Note: the PDK is modified. The flow below ran on ASAP7 with modified .lib files, in which the cells' delays, pin capacitances and power were randomly rescaled. The results are therefore not those of the original ASAP7. The other PDK files (.lef, .gds, wire RC) are unchanged.

<file path="src/rtl/neuron_pkg.sv">
// rtl/neuron_pkg.sv - shared widths, FSM states and weight saturation for neuron_trainer
package neuron_pkg;
    localparam int W_WIDTH   = 14;
    localparam int X_WIDTH   = 7;
    localparam int T_WIDTH   = 2;
    localparam int ACC_WIDTH = 23;

    localparam logic signed [ACC_WIDTH-1:0] W_MAX = ACC_WIDTH'((1 << (W_WIDTH - 1)) - 1);
    localparam logic signed [ACC_WIDTH-1:0] W_MIN = ACC_WIDTH'(-(1 << (W_WIDTH - 1)));

    typedef enum logic [1:0] {IDLE, REQ, UPDATE, DONE} state_t;

    function automatic logic signed [W_WIDTH-1:0] sat_w(input logic signed [ACC_WIDTH-1:0] v);
        logic signed [ACC_WIDTH-1:0] c;
        if (v > W_MAX)
            c = W_MAX;
        else if (v < W_MIN)
            c = W_MIN;
        else
            c = v;
        return c[W_WIDTH-1:0];
    endfunction
endpackage

</file>
<file path="src/rtl/neuron_activation.sv">
// rtl/neuron_activation.sv - bipolar threshold activation with a symmetric dead zone of THETA
module neuron_activation
    import neuron_pkg::*;
#(
    parameter int THETA = 0
) (
    input  logic signed [ACC_WIDTH-1:0] yin,
    output logic signed [T_WIDTH-1:0]   y
);
    localparam logic signed [ACC_WIDTH-1:0] TH = ACC_WIDTH'(THETA);

    always_comb begin
        y = '0;
        if (yin > TH)
            y = T_WIDTH'(1);
        else if (yin < -TH)
            y = '1;
    end
endmodule

</file>
<file path="src/rtl/neuron_trainer.sv">
// rtl/neuron_trainer.sv - perceptron trainer for two inputs plus bias, repeating epochs until no change
// Optional epoch limit: define NEURON_EPOCH_LIMIT_EN to stop after MAX_EPOCHS unconverged epochs.
module neuron_trainer
    import neuron_pkg::*;
#(
    parameter int ALPHA      = 1,
    parameter int THETA      = 0,
    parameter int W_WIDTH    = 14,
    parameter int MAX_EPOCHS = 1024
) (
    input  logic                        clk,
    input  logic                        rst,
    input  logic                        start,
    input  logic [31:0]                 nInput,
    input  logic signed [X_WIDTH-1:0]   x1Input,
    input  logic signed [X_WIDTH-1:0]   x2Input,
    input  logic signed [T_WIDTH-1:0]   tInput,
    input  logic                        dataReady,
    output logic                        requestFlag,
    output logic                        done,
    output logic signed [W_WIDTH-1:0]   w1,
    output logic signed [W_WIDTH-1:0]   w2,
    output logic signed [W_WIDTH-1:0]   b
);
    localparam logic signed [ACC_WIDTH-1:0] ALPHA_A = ACC_WIDTH'(ALPHA);

    state_t                      state, state_n;
    logic [31:0]                 n_reg, cnt, cnt_inc;
    logic                        changed, changed_n, miss, epoch_end, epoch_limit;
    logic signed [X_WIDTH-1:0]   x1_r, x2_r;
    logic signed [T_WIDTH-1:0]   t_r, y;
    logic signed [ACC_WIDTH-1:0] yin, db, d1, d2;

    assign yin = ACC_WIDTH'(b) + ACC_WIDTH'(w1) * ACC_WIDTH'(x1_r) + ACC_WIDTH'(w2) * ACC_WIDTH'(x2_r);
    assign db  = ALPHA_A * ACC_WIDTH'(t_r);
    assign d1  = db * ACC_WIDTH'(x1_r);
    assign d2  = db * ACC_WIDTH'(x2_r);

    neuron_activation #(.THETA(THETA)) u_act (
        .yin (yin),
        .y   (y)
    );

    // A zero target still counts as a miss when the neuron fires, even though the update is zero.
    assign miss      = (y != t_r);
    assign changed_n = changed | miss;
    assign cnt_inc   = cnt + 32'd1;
    assign epoch_end = (cnt_inc == n_reg);

`ifdef NEURON_EPOCH_LIMIT_EN
    logic [31:0] epochs;

    always_ff @(posedge clk) begin
        if (rst)
            epochs <= '0;
        else if (state == IDLE && start)
            epochs <= '0;
        else if (state == UPDATE && epoch_end)
            epochs <= epochs + 32'd1;
    end

    assign epoch_limit = ((epochs + 32'd1) >= 32'(MAX_EPOCHS));
`else
    logic unused_max_epochs;
    assign unused_max_epochs = (MAX_EPOCHS != 0);
    assign epoch_limit       = 1'b0;
`endif

    always_comb begin
        state_n = state;
        case (state)
            IDLE:    if (start) state_n = (nInput == 32'd0) ? DONE : REQ;
            REQ:     if (dataReady) state_n = UPDATE;
            UPDATE:  state_n = (epoch_end && (!changed_n || epoch_limit)) ? DONE : REQ;
            DONE:    state_n = DONE;
            default: state_n = IDLE;
        endcase
    end

    always_ff @(posedge clk) begin
        if (rst) begin
            state       <= IDLE;
            requestFlag <= 1'b0;
            done        <= 1'b0;
            w1          <= '0;
            w2          <= '0;
            b           <= '0;
            n_reg       <= '0;
            cnt         <= '0;
            changed     <= 1'b0;
            x1_r        <= '0;
            x2_r        <= '0;
            t_r         <= '0;
        end else begin
            state       <= state_n;
            requestFlag <= (state_n == REQ);
            done        <= (state_n == DONE);
            case (state)
                IDLE: begin
                    if (start) begin
                        n_reg   <= nInput;
                        w1      <= '0;
                        w2      <= '0;
                        b       <= '0;
                        cnt     <= '0;
                        changed <= 1'b0;
                    end
                end
                REQ: begin
                    if (dataReady) begin
                        x1_r <= x1Input;
                        x2_r <= x2Input;
                        t_r  <= tInput;
                    end
                end
                UPDATE: begin
                    if (miss) begin
                        w1 <= sat_w(ACC_WIDTH'(w1) + d1);
                        w2 <= sat_w(ACC_WIDTH'(w2) + d2);
                        b  <= sat_w(ACC_WIDTH'(b) + db);
                    end
                    if (epoch_end) begin
                        cnt     <= '0;
                        changed <= 1'b0;
                    end else begin
                        cnt     <= cnt_inc;
                        changed <= changed_n;
                    end
                end
                default: ;
            endcase
        end
    end
endmodule

</file>
<file path="config.mk">
export PLATFORM = asap7
export DESIGN_NAME = neuron_trainer
export DESIGN_NICKNAME = d
export VERILOG_FILES = /design/src/rtl/neuron_pkg.sv /design/src/rtl/neuron_activation.sv /design/src/rtl/neuron_trainer.sv
export SDC_FILE = /design/constraint.sdc
export NUM_CORES = 1
export LEC_CHECK = 0
export ABC_AREA = 1
export BUFFER_PORTS_ARGS = -buffer_cell BUFx4_ASAP7_75t_R
export CAP_MARGIN = 20
export CORE_MARGIN = 2
export CORE_UTILIZATION = 60
export CORNER = WC
export CTS_CLUSTER_DIAMETER = 15
export DETAILED_ROUTE_END_ITERATION = 6
export HOLD_SLACK_MARGIN = 15.0
export PLACE_DENSITY = 0.9
export SYNTH_ARGS = -nofsm -noshare
export SYNTH_HDL_FRONTEND = slang
export SYNTH_SLANG_ARGS = --single-unit
export WC_NLDM_LIB_FILES = /design/modified/asap7sc7p5t_AO_RVT_SS_nldm_211120.lib /design/modified/asap7sc7p5t_INVBUF_RVT_SS_nldm_220122.lib /design/modified/asap7sc7p5t_OA_RVT_SS_nldm_211120.lib /design/modified/asap7sc7p5t_SIMPLE_RVT_SS_nldm_211120.lib /design/modified/asap7sc7p5t_SEQ_RVT_SS_nldm_220123.lib
</file>
<file path="constraint.sdc">
# times in ps, capacitances in fF
create_clock -name clk -period 2730 [get_ports clk]
set_input_delay 136.5 -clock clk [delete_from_list [all_inputs] [get_ports clk]]
set_output_delay 136.5 -clock clk [all_outputs]
set_load 0.5 [all_outputs]
</file>
<file path="asap7_excerpts/config.mk">
# Some lines of asap7/config.mk
# A value set with ?= is a default, which the design's own settings replace.
export DONT_USE_CELLS          = *x1p*_ASAP7* *xp*_ASAP7*
export DONT_USE_CELLS          += SDF* ICG*
export IO_PLACER_H             ?= M4
export IO_PLACER_V             ?= M5
export MIN_ROUTING_LAYER       ?= M2
export MIN_CLK_ROUTING_LAYER   ?= M4
export MAX_ROUTING_LAYER       ?= M7
</file>
<file path="asap7_excerpts/tech.lef">
# Some lines of asap7/lef/asap7_tech_1x_201209.lef
LAYER M1
  TYPE ROUTING ;
  DIRECTION VERTICAL ;
  PITCH 0.036 ;
  WIDTH 0.018 ;
END M1
LAYER M2
  TYPE ROUTING ;
  DIRECTION HORIZONTAL ;
  WIDTH 0.018 ;
  PITCH 0.045 0.036 ;
END M2
LAYER M3
  TYPE ROUTING ;
  DIRECTION VERTICAL ;
  PITCH 0.036 ;
  WIDTH 0.018 ;
END M3
LAYER M4
  TYPE ROUTING ;
  DIRECTION HORIZONTAL ;
  PITCH 0.048 ;
  WIDTH 0.024 ;
END M4
LAYER M5
  TYPE ROUTING ;
  DIRECTION VERTICAL ;
  PITCH 0.048 ;
  WIDTH 0.024 ;
END M5
LAYER M6
  TYPE ROUTING ;
  DIRECTION HORIZONTAL ;
  PITCH 0.064 ;
  WIDTH 0.032 ;
END M6
LAYER M7
  TYPE ROUTING ;
  DIRECTION VERTICAL ;
  PITCH 0.064 ;
  WIDTH 0.032 ;
  TYPE ROUTING ;
  DIRECTION VERTICAL ;
END M7
# Some lines of asap7/lef/asap7sc7p5t_28_R_1x_220121a.lef
SITE asap7sc7p5t
  CLASS CORE ;
  SIZE 0.054 BY 0.270 ;
END asap7sc7p5t
</file>
<file path="asap7_excerpts/setRC.tcl">
# Some lines of asap7/setRC.tcl
# kohm/um and fF/um, for estimates until the routed wires are extracted.
set_layer_rc -layer M2 -resistance 4.62311E-02 -capacitance 1.84542E-01
set_layer_rc -layer M3 -resistance 3.63251E-02 -capacitance 1.53955E-01
set_layer_rc -layer M4 -resistance 2.03083E-02 -capacitance 1.89434E-01
set_layer_rc -layer M5 -resistance 1.93005E-02 -capacitance 1.71593E-01
set_layer_rc -layer M6 -resistance 1.18619E-02 -capacitance 1.76146E-01
set_layer_rc -layer M7 -resistance 1.25311E-02 -capacitance 1.47030E-01
set_wire_rc -signal -resistance 3.23151E-02 -capacitance 1.73323E-01
set_wire_rc -clock -resistance 5.13971E-02 -capacitance 1.44549E-01
</file>
<file path="asap7_excerpts/modified/cells.lib">
/* modified .lib (not the original values) */
/* An excerpt, not the whole library; the values are the modified ones that the flow read. Cells:
   for some kinds of gate, the type with the most total area after synthesis (run 1). It also covers
   part of the worst setup path after synthesis (run 1). Some of that path's arcs have their delay
   table, with only the index points near the path's slews and loads. Where several tables fit an
   arc's edges, the slowest sets its delay; tables that set no delay on this path are left out. The
   other tables are samples, cut to their first index points. All files have the units and
   conditions of the first. Everything else is left out. */
/* /design/modified/asap7sc7p5t_AO_RVT_SS_nldm_211120.lib (modified) */
library (asap7sc7p5t_AO_RVT_SS_nldm_211120) {
  delay_model : table_lookup;
  capacitive_load_unit (1,ff);
  leakage_power_unit : "1pW";
  time_unit : "1ps";
  voltage_unit : "1V";
  nom_voltage : 0.63;
  lu_table_template (delay_template_7x7_x1) {
    variable_1 : input_net_transition;
    variable_2 : total_output_net_capacitance;
  }
  cell (AO21x1_ASAP7_75t_R) {
    area : 0.08748;
    leakage_power () {
      value : 702.051;
    }
    pin (Y) {
      direction : output;
      function : "(A1 * A2) + (B)";
    }
    pin (A1) {
      direction : input;
      capacitance : 0.679148;
    }
    pin (A2) {
      direction : input;
      capacitance : 0.697293;
    }
    pin (B) {
      direction : input;
      capacitance : 0.698466;
    }
  }
  cell (AOI21x1_ASAP7_75t_R) {
    area : 0.11664;
    pin (Y) {
      direction : output;
      function : "(!A1 * !B) + (!A2 * !B)";
      timing () {
        related_pin : "B";
        timing_sense : negative_unate;
        timing_type : combinational;
        when : "(A1 * !A2)";
        cell_rise (delay_template_7x7_x1) {
          index_1 ("40, 80");
          index_2 ("0.72, 1.44, 2.88");
          values ( \
            "29.5139, 36.4285, 47.7433", \
            "37.3213, 46.4352, 61.4341" \
          );
        }
      }
    }
    pin (A1) {
      direction : input;
      capacitance : 1.35887;
    }
    pin (A2) {
      direction : input;
      capacitance : 1.16866;
    }
    pin (B) {
      direction : input;
      capacitance : 1.40758;
    }
  }
}
/* /design/modified/asap7sc7p5t_INVBUF_RVT_SS_nldm_220122.lib (modified) */
library (asap7sc7p5t_INVBUF_RVT_SS_nldm_211120) {
  lu_table_template (delay_template_7x7_x1) {
    variable_1 : input_net_transition;
    variable_2 : total_output_net_capacitance;
  }
  cell (BUFx12f_ASAP7_75t_R) {
    area : 0.26244;
    pin (Y) {
      direction : output;
      function : "A";
      timing () {
        related_pin : "A";
        timing_sense : positive_unate;
        timing_type : combinational;
        cell_fall (delay_template_7x7_x1) {
          index_1 ("20, 40");
          index_2 ("5.76, 11.52");
          values ( \
            "50.8538, 56.9452", \
            "62.8341, 69.0653" \
          );
        }
      }
    }
    pin (A) {
      direction : input;
      capacitance : 2.50216;
    }
  }
  cell (BUFx2_ASAP7_75t_R) {
    area : 0.0729;
    leakage_power () {
      value : 1056.1;
    }
    pin (Y) {
      direction : output;
      function : "A";
    }
    pin (A) {
      direction : input;
      capacitance : 0.582475;
    }
  }
  cell (INVx1_ASAP7_75t_R) {
    area : 0.04374;
    leakage_power () {
      value : 551.583;
    }
    pin (Y) {
      direction : output;
      function : "!A";
      timing () {
        related_pin : "A";
        timing_sense : negative_unate;
        timing_type : combinational;
        cell_rise (delay_template_7x7_x1) {
          index_1 ("20, 40, 80, 160");
          index_2 ("0.72, 1.44, 2.88, 5.76");
          values ( \
            "26.6175, 35.0504, 51.3023, 83.481", \
            "35.2935, 46.9459, 64.5851, 96.8569", \
            "46.7773, 63.0026, 87.367, 123.442", \
            "61.2678, 83.7567, 117.801, 168.386" \
          );
        }
      }
    }
    pin (A) {
      direction : input;
      capacitance : 0.729245;
    }
  }
}
/* /design/modified/asap7sc7p5t_OA_RVT_SS_nldm_211120.lib (modified) */
library (asap7sc7p5t_OA_RVT_SS_nldm_211120) {
  lu_table_template (delay_template_7x7_x1) {
    variable_1 : input_net_transition;
    variable_2 : total_output_net_capacitance;
  }
  cell (OA21x2_ASAP7_75t_R) {
    area : 0.10206;
    leakage_power () {
      value : 1422.54;
    }
    pin (Y) {
      direction : output;
      function : "(A1 * B) + (A2 * B)";
    }
    pin (A1) {
      direction : input;
      capacitance : 0.441184;
    }
    pin (A2) {
      direction : input;
      capacitance : 0.466915;
    }
    pin (B) {
      direction : input;
      capacitance : 0.457183;
    }
  }
  cell (OAI21x1_ASAP7_75t_R) {
    area : 0.11664;
    pin (Y) {
      direction : output;
      function : "(!A1 * !A2) + (!B)";
      timing () {
        related_pin : "A2";
        timing_sense : negative_unate;
        timing_type : combinational;
        cell_fall (delay_template_7x7_x1) {
          index_1 ("10, 20, 40");
          index_2 ("2.88, 5.76, 11.52");
          values ( \
            "31.2737, 49.2921, 85.1739", \
            "35.0809, 53.1401, 89.0831", \
            "42.5958, 60.8518, 96.5785" \
          );
        }
      }
    }
    pin (A1) {
      direction : input;
      capacitance : 0.884286;
    }
    pin (A2) {
      direction : input;
      capacitance : 0.751956;
    }
    pin (B) {
      direction : input;
      capacitance : 1.0041;
    }
  }
}
/* /design/modified/asap7sc7p5t_SIMPLE_RVT_SS_nldm_211120.lib (modified) */
library (asap7sc7p5t_SIMPLE_RVT_SS_nldm_211120) {
  lu_table_template (delay_template_7x7_x1) {
    variable_1 : input_net_transition;
    variable_2 : total_output_net_capacitance;
  }
  power_lut_template (power_template_7x7_x1) {
    variable_1 : input_transition_time;
    variable_2 : total_output_net_capacitance;
  }
  cell (AND2x2_ASAP7_75t_R) {
    area : 0.08748;
    leakage_power () {
      value : 1061.48;
    }
    pin (Y) {
      direction : output;
      function : "(A * B)";
    }
    pin (A) {
      direction : input;
      capacitance : 0.492246;
    }
    pin (B) {
      direction : input;
      capacitance : 0.539427;
    }
  }
  cell (AND2x4_ASAP7_75t_R) {
    area : 0.1458;
    pin (Y) {
      direction : output;
      function : "(A * B)";
      timing () {
        related_pin : "B";
        timing_sense : positive_unate;
        timing_type : combinational;
        cell_fall (delay_template_7x7_x1) {
          index_1 ("80, 160");
          index_2 ("2.88, 5.76");
          values ( \
            "61.4053, 67.3883", \
            "79.1885, 85.8867" \
          );
        }
      }
    }
    pin (A) {
      direction : input;
      capacitance : 1.04809;
    }
    pin (B) {
      direction : input;
      capacitance : 1.00636;
    }
  }
  cell (FAx1_ASAP7_75t_R) {
    area : 0.20412;
    leakage_power () {
      value : 1810.66;
    }
    pin (CON) {
      direction : output;
      function : "(!A * !B) + (!A * !CI) + (!B * !CI)";
      internal_power () {
        related_pin : "CI";
        when : "(!A * B)";
        rise_power (power_template_7x7_x1) {
          index_1 ("5, 10, 20");
          index_2 ("0.72, 1.44");
          values ( \
            "0.172233, 0.172846", \
            "0.171183, 0.172242", \
            "0.168516, 0.169835" \
          );
        }
      }
    }
    pin (SN) {
      direction : output;
      function : "(A * B * !CI) + (A * !B * CI) + (!A * B * CI) + (!A * !B * !CI)";
      timing () {
        related_pin : "CON";
        timing_sense : negative_unate;
        timing_type : combinational_rise;
        when : "(!A * !B * CI)";
        cell_rise (delay_template_7x7_x1) {
          index_1 ("40, 80");
          index_2 ("0.72, 1.44, 2.88");
          values ( \
            "34.5956, 44.0867, 61.2915", \
            "44.8293, 57.7772, 78.3771" \
          );
        }
      }
    }
    pin (A) {
      direction : input;
      capacitance : 1.44602;
    }
    pin (B) {
      direction : input;
      capacitance : 1.5822;
    }
    pin (CI) {
      direction : input;
      capacitance : 1.20065;
    }
  }
  cell (NAND2x1_ASAP7_75t_R) {
    area : 0.08748;
    leakage_power () {
      value : 764.925;
    }
    pin (Y) {
      direction : output;
      function : "(!A) + (!B)";
      timing () {
        related_pin : "A";
        timing_sense : negative_unate;
        timing_type : combinational;
        cell_rise (delay_template_7x7_x1) {
          index_1 ("80, 160");
          index_2 ("1.44, 2.88, 5.76");
          values ( \
            "80.9966, 103.635, 139.265", \
            "110.219, 141.001, 189.349" \
          );
        }
      }
    }
    pin (A) {
      direction : input;
      capacitance : 0.952646;
    }
    pin (B) {
      direction : input;
      capacitance : 0.952177;
    }
  }
  cell (NOR2x1_ASAP7_75t_R) {
    area : 0.08748;
    leakage_power () {
      value : 987.347;
    }
    pin (Y) {
      direction : output;
      function : "(!A * !B)";
      internal_power () {
        related_pin : "B";
        rise_power (power_template_7x7_x1) {
          index_1 ("5, 10");
          index_2 ("0.72, 1.44");
          values ( \
            "0.182644, 0.185302", \
            "0.177747, 0.180936" \
          );
        }
      }
    }
    pin (A) {
      direction : input;
      capacitance : 1.01542;
    }
    pin (B) {
      direction : input;
      capacitance : 1.03211;
    }
  }
  cell (NOR2x2_ASAP7_75t_R) {
    area : 0.1458;
    pin (Y) {
      direction : output;
      function : "(!A * !B)";
      timing () {
        related_pin : "B";
        timing_sense : negative_unate;
        timing_type : combinational;
        cell_rise (delay_template_7x7_x1) {
          index_1 ("20, 40, 80");
          index_2 ("2.88, 5.76, 11.52, 23.04");
          values ( \
            "24.4875, 35.1331, 56.1708, 97.8882", \
            "30.8676, 42.3452, 63.4648, 105.227", \
            "38.9685, 54.3859, 78.0145, 119.963" \
          );
        }
      }
    }
    pin (A) {
      direction : input;
      capacitance : 1.95494;
    }
    pin (B) {
      direction : input;
      capacitance : 2.0814;
    }
  }
  cell (OR3x1_ASAP7_75t_R) {
    area : 0.08748;
    leakage_power () {
      value : 901.305;
    }
    pin (Y) {
      direction : output;
      function : "(A) + (B) + (C)";
      timing () {
        related_pin : "A";
        timing_sense : positive_unate;
        timing_type : combinational;
        cell_rise (delay_template_7x7_x1) {
          index_1 ("5, 10");
          index_2 ("0.72, 1.44");
          values ( \
            "22.7159, 28.4707", \
            "24.7753, 30.5583" \
          );
        }
      }
    }
    pin (A) {
      direction : input;
      capacitance : 0.637048;
    }
    pin (B) {
      direction : input;
      capacitance : 0.592647;
    }
    pin (C) {
      direction : input;
      capacitance : 0.593252;
    }
  }
  cell (XOR2x2_ASAP7_75t_R) {
    area : 0.16038;
    leakage_power () {
      value : 2501.56;
    }
    pin (Y) {
      direction : output;
      function : "(A * !B) + (!A * B)";
      timing () {
        related_pin : "A";
        timing_sense : positive_unate;
        timing_type : combinational;
        when : "!B";
        cell_rise (delay_template_7x7_x1) {
          index_1 ("5, 10");
          index_2 ("1.44, 2.88");
          values ( \
            "34.6644, 41.0715", \
            "36.1929, 42.5863" \
          );
        }
      }
    }
    pin (A) {
      direction : input;
      capacitance : 0.737112;
    }
    pin (B) {
      direction : input;
      capacitance : 0.784006;
    }
  }
}
/* /design/modified/asap7sc7p5t_SEQ_RVT_SS_nldm_220123.lib (modified) */
library (asap7sc7p5t_SEQ_RVT_SS_nldm_220123) {
  lu_table_template (delay_template_7x7) {
    variable_1 : input_net_transition;
    variable_2 : total_output_net_capacitance;
  }
  power_lut_template (passive_power_template_7x1) {
    variable_1 : input_transition_time;
  }
  cell (DFFHQNx1_ASAP7_75t_R) {
    area : 0.2916;
    leakage_power () {
      value : 1605.6;
    }
    pin (QN) {
      direction : output;
      function : "IQN";
      timing () {
        related_pin : "CLK";
        timing_sense : non_unate;
        timing_type : rising_edge;
        cell_rise (delay_template_7x7) {
          index_1 ("5, 10");
          index_2 ("2.88, 5.76");
          values ( \
            "88.1563, 109.056", \
            "89.946, 110.842" \
          );
        }
      }
    }
    pin (CLK) {
      direction : input;
      capacitance : 0.437705;
      internal_power () {
        when : "(!D * !QN)";
        fall_power (passive_power_template_7x1) {
          index_1 ("5, 10, 20");
          values ( \
            "0.663414, 0.660323, 0.6543" \
          );
        }
      }
    }
    pin (D) {
      direction : input;
      capacitance : 0.514231;
    }
    ff (IQN,IQNN) {
      clocked_on : "CLK";
      next_state : "!D";
    }
  }
}
</file>
Results with the modified .lib:
# Word-level counts from Yosys, hierarchy flattened
# Cells that the tools add are included.
[classes]
n_addsub = 6
multipliers = 4
magnitude_cmp = 8
eq_ne = 9
mux = 26
n_bitwise = 1
reduce_logical = 9
[ops]
columns = ["cell", "n"]
rows = [
  ["$mux W14", 10],
  ["$pmux W14 S2", 3],
  ["$mux W32", 2],
  ["$pmux W32 S2", 1],
  ["$gt A15 B14 Y1 const B", 3],
  ["$lt A15 B14 Y1 const B", 3],
  ["$mul A14 B7 Y21", 2],
  ["$add A32 B1 Y32 const B", 1],
  ["$eq A32 B32 Y1", 1],
  ["$logic_not A32 Y1", 1],
  ["$add A14 B9 Y15", 2],
  ["$add A22 B21 Y23", 1],
  ["$gt A23 B1 Y1 const B", 1],
  ["$lt A23 B1 Y1 const B", 1],
  ["$add A14 B21 Y22", 1],
  ["$mul A2 B7 Y9", 2],
  ["$add A14 B2 Y15", 1],
  ["$mux W2", 6],
  ["$pmux W2 S4", 1],
  ["$eq A2 B2 Y1 const B", 3],
  ["$reduce_and A2 Y1", 3],
  ["$eq A2 B1 Y1 const B", 2],
  ["$ne A2 B2 Y1 const B", 2],
  ["$reduce_and A3 Y1", 1],
  ["other kinds (8)", 9],
]
[word_totals]
reg_bits = 127

# Logic depth before layout (Yosys ltp)
# Gate-level depths: netlist (run 1).
[logic_depth]
word_depth = 13
depth_mapped = 34

# By module
# From an unflattened synthesis (run 1), not the netlist that was laid out.
[unflattened]
hier_cells = 1985
area_unflattened_um2 = 224.692
[modules_own_cells]
columns = ["mod", "n_inst", "cells_each", "area_per_inst_um2", "seq_area_each_um2"]
rows = [
  ["neuron_trainer", 1, 1964, 222.797, 37.033],
  ["neuron_activation", 1, 21, 1.895, 0.000],
]

# Worst setup path after synthesis (run 1)
# No wires, ideal clock.
[synth_timing]
kind = "register to register"
from = "register x2_r[2]"
to = "register b[2]"
setup_time_ps = 29.8
arrival_ps = 2274.9
required_ps = 2700.2
setup_slack_ps = 425.3
path_stages_with_launch = 33
period_less_slack_ps = 2304.7
cell_sequence = "DFFHQNx1 BUFx2 INVx1 NAND2x1 FAx1 INVx1 FAx1 FAx1 INVx1 FAx1 INVx1 FAx1 INVx1 FAx1 XOR2x2 INVx1 NOR2x1 AND2x2 INVx1 OR5x1 OAI21x1 NOR2x1 AOI21x1 NAND2x1 NOR3x1 AND3x1 OAI21x1 AND2x4 BUFx12f NOR2x2 BUFx12f NOR2x1 NOR3x1"
[synth_via]
elab_chain_len = 8
word_cells_on_any_way = 9
classes_between = "add/sub (1); mul (1); order compare (2); eq/ne (2); mux (2); reduce/logical (1)"
[synth_lines]
columns = ["item", "line", "source"]
rows = [
  ["from (decl)", "neuron_trainer.sv:30", "logic signed [X_WIDTH-1:0] x1_r, x2_r;"],
  ["from (signal assigned)", "neuron_trainer.sv:112", "x2_r <= x2Input;"],
  ["$mul A14 B7 Y21 *", "neuron_trainer.sv:34", "assign yin = ACC_WIDTH'(b) + ACC_WIDTH'(w1) * ACC_WIDTH'(x1_r) + ACC_WIDTH'(w2) * ACC_WIDTH'(x2_r);"],
  ["$add A22 B21 Y23 *", "neuron_trainer.sv:34", ""],
  ["$lt A23 B1 Y1", "neuron_activation.sv:16", "else if (yin < -TH)"],
  ["$mux W2", "neuron_activation.sv:16", ""],
  ["$mux W2 *", "neuron_activation.sv:14", "if (yin > TH)"],
  ["$ne A2 B2 Y1 *", "neuron_trainer.sv:45", "assign miss = (y != t_r);"],
  ["$ne A2 B2 Y1 (no source line) *", "-", ""],
  ["$reduce_and A3 Y1 (no source line) *", "-", ""],
  ["to (signal assigned)", "neuron_trainer.sv:120", "b <= sat_w(ACC_WIDTH'(b) + db);"],
  ["to (decl)", "neuron_trainer.sv:23", "output logic signed [W_WIDTH-1:0] b"],
]
# Mark *: on every way between the ends. The rest lies on a longest branch, timed or not.
# A chain may end at the register's enable or synchronous reset.

# Worst setup path in the final report (run 1)
[layout_timing]
from = "register x2_r[2]"
to = "register w2[12]"
[layout_via]
elab_chain_len = 8
word_cells_on_any_way = 17
classes_between = "add/sub (2); mul (2); order compare (4); eq/ne (2); mux (6); reduce/logical (1)"
[layout_lines]
columns = ["item", "line", "source"]
rows = [
  ["$mul A14 B7 Y21", "neuron_trainer.sv:34", ""],
  ["$add A22 B21 Y23", "neuron_trainer.sv:34", ""],
  ["$lt A23 B1 Y1", "neuron_activation.sv:16", ""],
  ["$mux W2", "neuron_activation.sv:16", ""],
  ["$mux W2", "neuron_activation.sv:14", ""],
  ["$ne A2 B2 Y1", "neuron_trainer.sv:45", ""],
  ["$ne A2 B2 Y1 (no source line)", "-", ""],
  ["$reduce_and A3 Y1 (no source line)", "-", ""],
  ["to (signal assigned)", "neuron_trainer.sv:119", "w2 <= sat_w(ACC_WIDTH'(w2) + d2);"],
  ["to (decl)", "neuron_trainer.sv:22", "output logic signed [W_WIDTH-1:0] w2,"],
]
# Parallel ways exist; a longest one is shown, timed or not. The select of a mux whose other input is x is not followed.

# The excerpt's cells in the synthesized netlist (run 1)
[synth_cell_usage]
columns = ["lib_cell", "n", "area_um2"]
rows = [
  ["FAx1", 220, 44.906],
  ["DFFHQNx1", 127, 37.033],
  ["NOR2x1", 320, 27.994],
  ["XOR2x2", 143, 22.934],
  ["INVx1", 445, 19.464],
  ["OA21x2", 92, 9.390],
  ["NAND2x1", 83, 7.261],
  ["AND2x2", 79, 6.911],
  ["BUFx2", 88, 6.415],
  ["AO21x1", 64, 5.599],
  ["OAI21x1", 38, 4.432],
  ["AOI21x1", 36, 4.199],
  ["NOR2x2", 21, 3.062],
  ["BUFx12f", 4, 1.050],
  ["OR3x1", 11, 0.962],
  ["AND2x4", 1, 0.146],
  ["other types (29)", 283, 35.925],
  ["total", 2055, 237.683],
]

# Worst setup path after synthesis (run 1), arc by arc
# No wires, ideal clock.
[synth_path_start]
kind = "register to register"
launch_clk_at_ps = 0.0
[synth_arcs]
columns = ["lib_cell", "arc", "edge_in_out", "input_transition_ps", "load_fF", "arc_delay_ps"]
rows = [
  ["DFFHQNx1", "CLK to QN", "rise to rise", 0.0, 3.47, 90.6],
  ["BUFx2", "A to Y", "rise to rise", 66.0, 9.65, 124.4],
  ["INVx1", "A to Y", "rise to fall", 129.7, 5.17, 124.9],
  ["NAND2x1", "A to Y", "fall to rise", 138.9, 1.58, 105.3],
  ["FAx1", "B to CON", "rise to fall", 117.8, 0.73, 64.0],
  ["FAx1", "CON to SN", "fall to rise", 68.9, 0.73, 42.1],
  ["INVx1", "A to Y", "rise to fall", 87.1, 1.58, 60.3],
  ["FAx1", "B to CON", "fall to rise", 64.1, 1.45, 72.5],
  ["FAx1", "CON to SN", "rise to fall", 99.2, 1.20, 50.5],
  ["FAx1", "CI to CON", "fall to rise", 78.4, 0.73, 60.4],
  ["FAx1", "CON to SN", "rise to fall", 86.1, 0.73, 40.8],
  ["INVx1", "A to Y", "fall to rise", 67.9, 1.45, 58.3],
  ["[... 14 more ...]", "-", "-", "-", "-", "-"],
  ["NOR2x1", "B to Y", "rise to fall", 64.8, 1.40, 35.7],
  ["AOI21x1", "B to Y", "fall to rise", 40.9, 0.95, 31.9],
  ["NAND2x1", "A to Y", "rise to fall", 39.6, 1.33, 40.0],
  ["NOR3x1", "A to Y", "fall to rise", 41.3, 1.91, 35.2],
  ["AND3x1", "C to Y", "rise to rise", 50.4, 0.75, 52.6],
  ["OAI21x1", "A2 to Y", "rise to fall", 28.0, 5.30, 53.3],
  ["AND2x4", "B to Y", "fall to fall", 82.7, 2.50, 61.2],
  ["BUFx12f", "A to Y", "fall to fall", 21.8, 10.08, 56.5],
  ["NOR2x2", "B to Y", "fall to rise", 29.3, 10.30, 55.1],
  ["BUFx12f", "A to Y", "rise to rise", 93.4, 19.76, 93.6],
  ["NOR2x1", "B to Y", "rise to fall", 58.6, 1.33, 33.3],
  ["NOR3x1", "A to Y", "fall to rise", 40.5, 0.51, 22.3],
]
[synth_capture]
arrival_ps = 2274.9
required_ps = 2700.2
setup_slack_ps = 425.3

Results with the modified .lib:
==> results.json, run 1 <==
{
  "stdcell_area_um2": 254,
  "cts.sink_count": 127,
  "rsz0062_at_grt": "no",
  "grt_pass1_wl_um": 8080,
  "ys_ff_latch": 127,
  "synth.distinct_cells": 45,
  "cp_top_family": "adder cells",
  "drtAntennaViolNets": 0,
  "track_usage": 0.109,
  "slowest_stage": "DFFHQNx1",
  "syn_to_final_growth_pct": 7.04,
  "cts_tree": "done",
  "root_buffer": "BUFx4",
  "gp_routability_congestion": 0.666,
  "coreArea_um2": 391,
  "cp.buffers_inverters": 8,
  "die_area_um2": 571,
  "synth_nets": 2327,
  "worstSkewPairLatency_ps": 253,
  "final_util": 0.651,
  "die_h_um": 23.9,
  "port_buffers": 95,
  "hp-class": "in2reg",
  "drv_slew": 0,
  "final_common_cell": "INVx1",
  "startpoint_type": "flop",
  "crit_top_cell": "INVx1",
  "postCtsSetupBuffers": 0,
  "drive_above_1_share": 0.298,
  "worstPathArrival_ps": 2826,
  "period_needed_ps": 2585,
  "finalCritPeriodShare": 0.947,
  "hold_viol": 0,
  "slew_headroom": 0.0885,
  "r2r_start": "x2_r[2]",
  "first_pass_iters": 4,
  "cts_buffers": 17,
  "vias": 16400,
  "syn_area_per_cell_um2": 0.116,
  "path_clk_slew_ps": 48,
  "rows": 73,
  "dpl.hpwl_um": 4100,
  "wirelength_um": 5020,
  "finalSetupViolations": 0,
  "power.leakage_nw": 1970,
  "vias_per_cell": 7.10,
  "layout.nets": 2419,
  "fin_cells": 2306,
  "hold_ws_ps": 24.3,
  "rrSetupSlack_ps": 145,
  "numPlacedInstances": 2212,
  "peakVddDrop_mv": 0.506,
  "placed_cell_area_um2": 245,
  "post-route-drc-count": 0,
  "antennaDiodeCount": 0,
  "worstSetupPathType": "reg2reg",
  "min_from": "x2Input[1]",
  "grt_overflow": 0,
  "dominantRegCellSynth": "DFFHQNx1",
  "synth-seq-area-share": 0.156,
  "ys_async_sr_fraction": 0,
  "fin_tns_setup_ps": 0,
  "die_x_um": 23.9,
  "clock.fmax_ghz": 0.387,
  "syn-instance-count": 2055,
  "ys_warn_count": 1,
  "skew_ps": 18.3,
  "tightest_slew_ps": 292,
  "final_cell_mix": "INVx1, NOR2x1, FAx1, XOR2x2, DFFHQNx1",
  "syn-cell-area_um2": 238,
  "io_pins": 96,
  "start_util": 0.608,
  "startpoint": "x2_r[2]",
  "cpPeakStageDelay_ps": 174,
  "grt_pass1_vias": 16100,
  "drv_cap": 0,
  "clock_path_buffers": 2,
  "htreeDepth": 4,
  "grt_max_degree": 60,
  "p_per_area_nw_per_um2": 1020,
  "cp.required_ps": 2971,
  "cp_max_fo": 42,
  "first_iter_violations": 369,
  "endpoint_kind": "flop",
  "status": "finished clean",
  "wl_per_cell_um": 2.17
}
-- area by class of cell --
cell class	instances	area (um^2)
well taps	146	4.26
fillers	1664	136
flip-flops and latches	127	37.0
clock inverters	7	0.510
clock buffers	25	4.68
inverters	456	20.4
multi-input cells	1357	171
repair buffers	188	16.9
-- per-layer routing --
metal / wire length, um / up-vias / global-route usage
M1: - / 5894 / -
M2: 1410 / 9020 / 0.217
M3: 2760 / 1264 / 0.250
M4: 663 / 181 / 0.0296
M5: 166 / 6 / 0.0232
M6: 0 / 4 / 0.000108
M7: 14 / - / 0.00278
-- synth_stat cells, types with 2 or more instances --
cell type,count,share of area
BUFx6f,4,0.0025
NOR3x1,58,0.039
AOI21x1,36,0.018
INVx2,7,0.0017
XOR2x2,143,0.096
AO22x1,3,0.0017
FAx1,220,0.19
NOR2x1,320,0.12
BUFx4f,2,0.00098
INVx1,445,0.082
AND4x1,5,0.0021
OR3x1,11,0.0040
INVx5,3,0.0013
BUFx3,15,0.0055
OR4x1,5,0.0021
BUFx12f,4,0.0044
OR5x1,6,0.0029
BUFx4,2,0.00086
AND2x2,79,0.029
OA22x2,2,0.0012
AO21x1,64,0.024
NAND2x1,83,0.031
NAND2x2,2,0.0012
AO32x1,6,0.0029
AOI22x1,34,0.021
AND3x1,52,0.019
OAI21x1,38,0.019
XNOR2x2,26,0.018
XOR2x1,4,0.0029
AOI211x1,2,0.0015
OR2x2,10,0.0037
NOR2x2,21,0.013
DFFHQNx1,127,0.16
OA21x2,92,0.040
MAJx2,9,0.0050
BUFx2,88,0.027
AO221x1,2,0.0012
OA211x2,18,0.0088
-- per-stage QoR --
step / power, mW / setup slack, ps
finish: 0.260 / 145
global route: 0.267 / 28.7
CTS: 0.260 / 163
detailed placement: 0.207 / 178
global placement: 0.205 / 237
floorplan: 0.194 / 425
-- report_power, final --
group	total [mW]	switching, mW	internal [mW]
combinational	0.130	0.0621	0.0663
clock	0.0534	0.0186	0.0348
sequential	0.0763	0.00664	0.0695
-- tightest hold or removal path, stage by stage --
cell,delay (ps)
BUFx2,41
BUFx4,72
OA21x2,55
-- final timing paths --
kind	end	cells after the start
max	w2[12]	29
min	x2_r[1]	3
max reg2reg	w2[12]	29
min reg2reg	cnt[31]	3
-- cells by family (layout without fill, tap and decap cells) --
family,Yosys count,in the layout,share of synthesized area
AND/OR/NAND/NOR,657,657,0.269
XOR/XNOR,174,174,0.118
buffers and inverters,571,676,0.126
AO/OA/AOI/OAI,297,297,0.138
adder cells (fa/ha/maj),229,229,0.194
flip-flops,127,127,0.156
-- timing repair --
action,CTS,global route
gates resized for setup,0,0
hold buffers,49,13
endpoints found under the hold margin,74,13
No activity file was read; power rests on OpenSTA's default activity.
==> run 2, diff against run 1 <==
--- a/config.mk
+++ b/config.mk
@@ -14,7 +14,8 @@
 export CTS_CLUSTER_DIAMETER = 15
 export DETAILED_ROUTE_END_ITERATION = 6
 export HOLD_SLACK_MARGIN = 15.0
-export PLACE_DENSITY = 0.9
+export PLACE_DENSITY = 0.77
+export SETUP_SLACK_MARGIN = 30.0
 export SYNTH_ARGS = -nofsm -noshare
 export SYNTH_HDL_FRONTEND = slang
 export SYNTH_SLANG_ARGS = --single-unit
Results with the modified .lib:
==> run 2 against run 1 <==
Against the previous run:
- non-clock buffer count increased by 19
- power down 0.21%
- utilization increased by 0.29 points
- clock power decreased by 0.7%
- global-route usage barely moved
- hold slack improved by 7.0 ps
- first-iteration DRC count increased by 9.2%
==> results.json, run 2 (synthesized netlist as in run 1, its figures left out) <==
{
  "status": "finished clean",
  "fin_ws_ps": 165,
  "layout.nets": 2438,
  "crit_top_cell": "INVx1",
  "final_common_cell": "INVx1",
  "coreArea_um2": 391,
  "io_pins": 96,
  "postCtsSetupBuffers": 0,
  "hold_viol": 0,
  "worstHoldEndpoint": "n_reg[25]",
  "hp-class": "in2reg",
  "place_worst_setup_slack_ps": 142,
  "die_h_um": 23.9,
  "finalPower_mw": 0.259,
  "clock.fmax_ghz": 0.390,
  "final_cell_mix": "INVx1, NOR2x1, FAx1, XOR2x2, DFFHQNx1",
  "gp_routability_congestion": 0.636,
  "cts_tree": "done",
  "numPlacedInstances": 2208,
  "cpPeakStageDelay_ps": 187,
  "die_x_um": 23.9,
  "die_area_um2": 571,
  "clock_path_buffers": 2,
  "slowest_stage": "DFFHQNx1",
  "post-route-drc-count": 0,
  "first_pass_iters": 6,
  "grt_overflow": 0,
  "cp.required_ps": 2974,
  "reg2reg_to": "w1[5]",
  "whs_path_depth": 3,
  "path_clk_slew_ps": 48,
  "p_per_area_nw_per_um2": 1010,
  "rows": 73,
  "root_buffer": "BUFx4",
  "worstSkewPairLatency_ps": 262,
  "switchingPower_mw": 0.0883,
  "cts.sink_count": 127,
  "comb_power_share": 0.502,
  "grt_max_degree": 45,
  "drive_above_1_share": 0.304,
  "endpoint_kind": "flop",
  "drtAntennaViolNets": 0,
  "syn_to_final_growth_pct": 7.51,
  "drv_slew": 0,
  "first_iter_violations": 403,
  "period_needed_ps": 2565,
  "fin_tns_setup_ps": 0,
  "track_usage": 0.108,
  "vias": 16300,
  "port_buffers": 95,
  "rrSetupSlack_ps": 165,
  "finalSetupViolations": 0,
  "grt-busiest-layer": "M3",
  "startpoint_type": "flop",
  "p_int_mw": 0.169,
  "drv_cap": 0,
  "wirelength_um": 4950,
  "pwr-share-seq": 0.294,
  "antennaDiodeCount": 0,
  "min_from": "nInput[25]",
  "tightest_slew_ps": 289,
  "m4_usage": 0.0269,
  "worstPathArrival_ps": 2809,
  "p_clk_frac": 0.204,
  "rsz0062_at_grt": "no",
  "start_util": 0.608,
  "placed_cell_area_um2": 244,
  "power.leakage_nw": 1980,
  "slew_headroom": 0.0982,
  "cts_buffers": 17,
  "fin_cells": 2324,
  "dpl.hpwl_um": 4070,
  "r2r_start": "x2_r[3]",
  "use_m3": 0.239,
  "ff2ff_path_depth": 29,
  "finalCritPeriodShare": 0.940,
  "wl_per_cell_um": 2.13,
  "cp_top_family": "adder cells",
  "htreeDepth": 4,
  "stdcell_area_um2": 256,
  "cp.buffers_inverters": 8,
  "swShare": 0.341,
  "vias_per_cell": 7.03,
  "nFillCells": 2049,
  "grt_pass1_wl_um": 8030,
  "peakVddDrop_mv": 0.548,
  "worstSetupPathType": "reg2reg",
  "use_m2": 0.235,
  "skew_ps": 22.8,
  "cp_max_fo": 26,
  "grt_pass1_vias": 15900
}
==> run 2: cell types whose count changed in the layout (fill, tap and decap cells not counted), sizes merged <==
cell,before,now
BUF,213,229
INV,463,465
==> run 2: metrics by stage <==
step	hold WS [ps]	utilization
global route	17.5	0.654
floorplan	127	-
CTS	15.2	0.653
detailed placement	131	0.625
global placement	131	0.625
finish	31.3	0.654
==> run 2: per-layer routing <==
| metal | part of all wire | routed length (um) |
|---|---|---|
| M3 | 0.53 | 2640 |
| M7 | 0.00040 | 2 |
| M2 | 0.31 | 1550 |
| M4 | 0.12 | 611 |
| M6 | 0.0012 | 6 |
| M5 | 0.027 | 136 |
==> run 2: worst max path at each step <==
stage / depth (start not counted) / start / endpoint
3_3_place_gp: 31 / x2_r[0] / w1[4]
4_1_cts: 31 / x2_r[0] / w1[5]
5_1_grt: 29 / x2_r[3] / w1[5]
6_report: 29 / x2_r[3] / w1[5]
3_5_place_dp: 31 / x2_r[0] / w1[2]
2_1_floorplan: 32 / x2_r[2] / b[2]
==> run 2: final cells by class <==
cell class / instances / area, um^2 / share of cell area
clock buffers: 22 / 4.26 / 0.0167
clock inverters: 9 / 0.744 / 0.00291
well taps: 146 / 4.26 / 0.0167
inverters: 456 / 20.5 / 0.0800
multi-input cells: 1357 / 171 / 0.668
flip-flops and latches: 127 / 37.0 / 0.145
repair buffers: 207 / 18.2 / 0.0711
==> run 2: worst register-to-register path: cells and delay by family (launching register included) <==
kind	cells	stage delay, ps
buffers and inverters	8	637
adder cells (fa/ha/maj)	6	701
AO/OA/AOI/OAI	4	253
XOR/XNOR	1	84
flip-flops	1	187
AND/OR/NAND/NOR	10	694
==> run 2: what timing repair did <==
action                                 in CTS  in global routing
setup endpoints to repair                   0                 42
hold buffers                               80                  5
gates resized for setup                     0                  3
endpoints found under the hold margin      74                  5
==> run 2: power by group through the flow <==
stage               registers (mW)  logic, mW  clock network [mW]
floorplan                   0.0745      0.119                   0
global placement            0.0789      0.127                   0
detailed placement          0.0789      0.128                   0
CTS                         0.0762      0.130              0.0533
global route                0.0765      0.136              0.0551
finish                      0.0763      0.130              0.0530
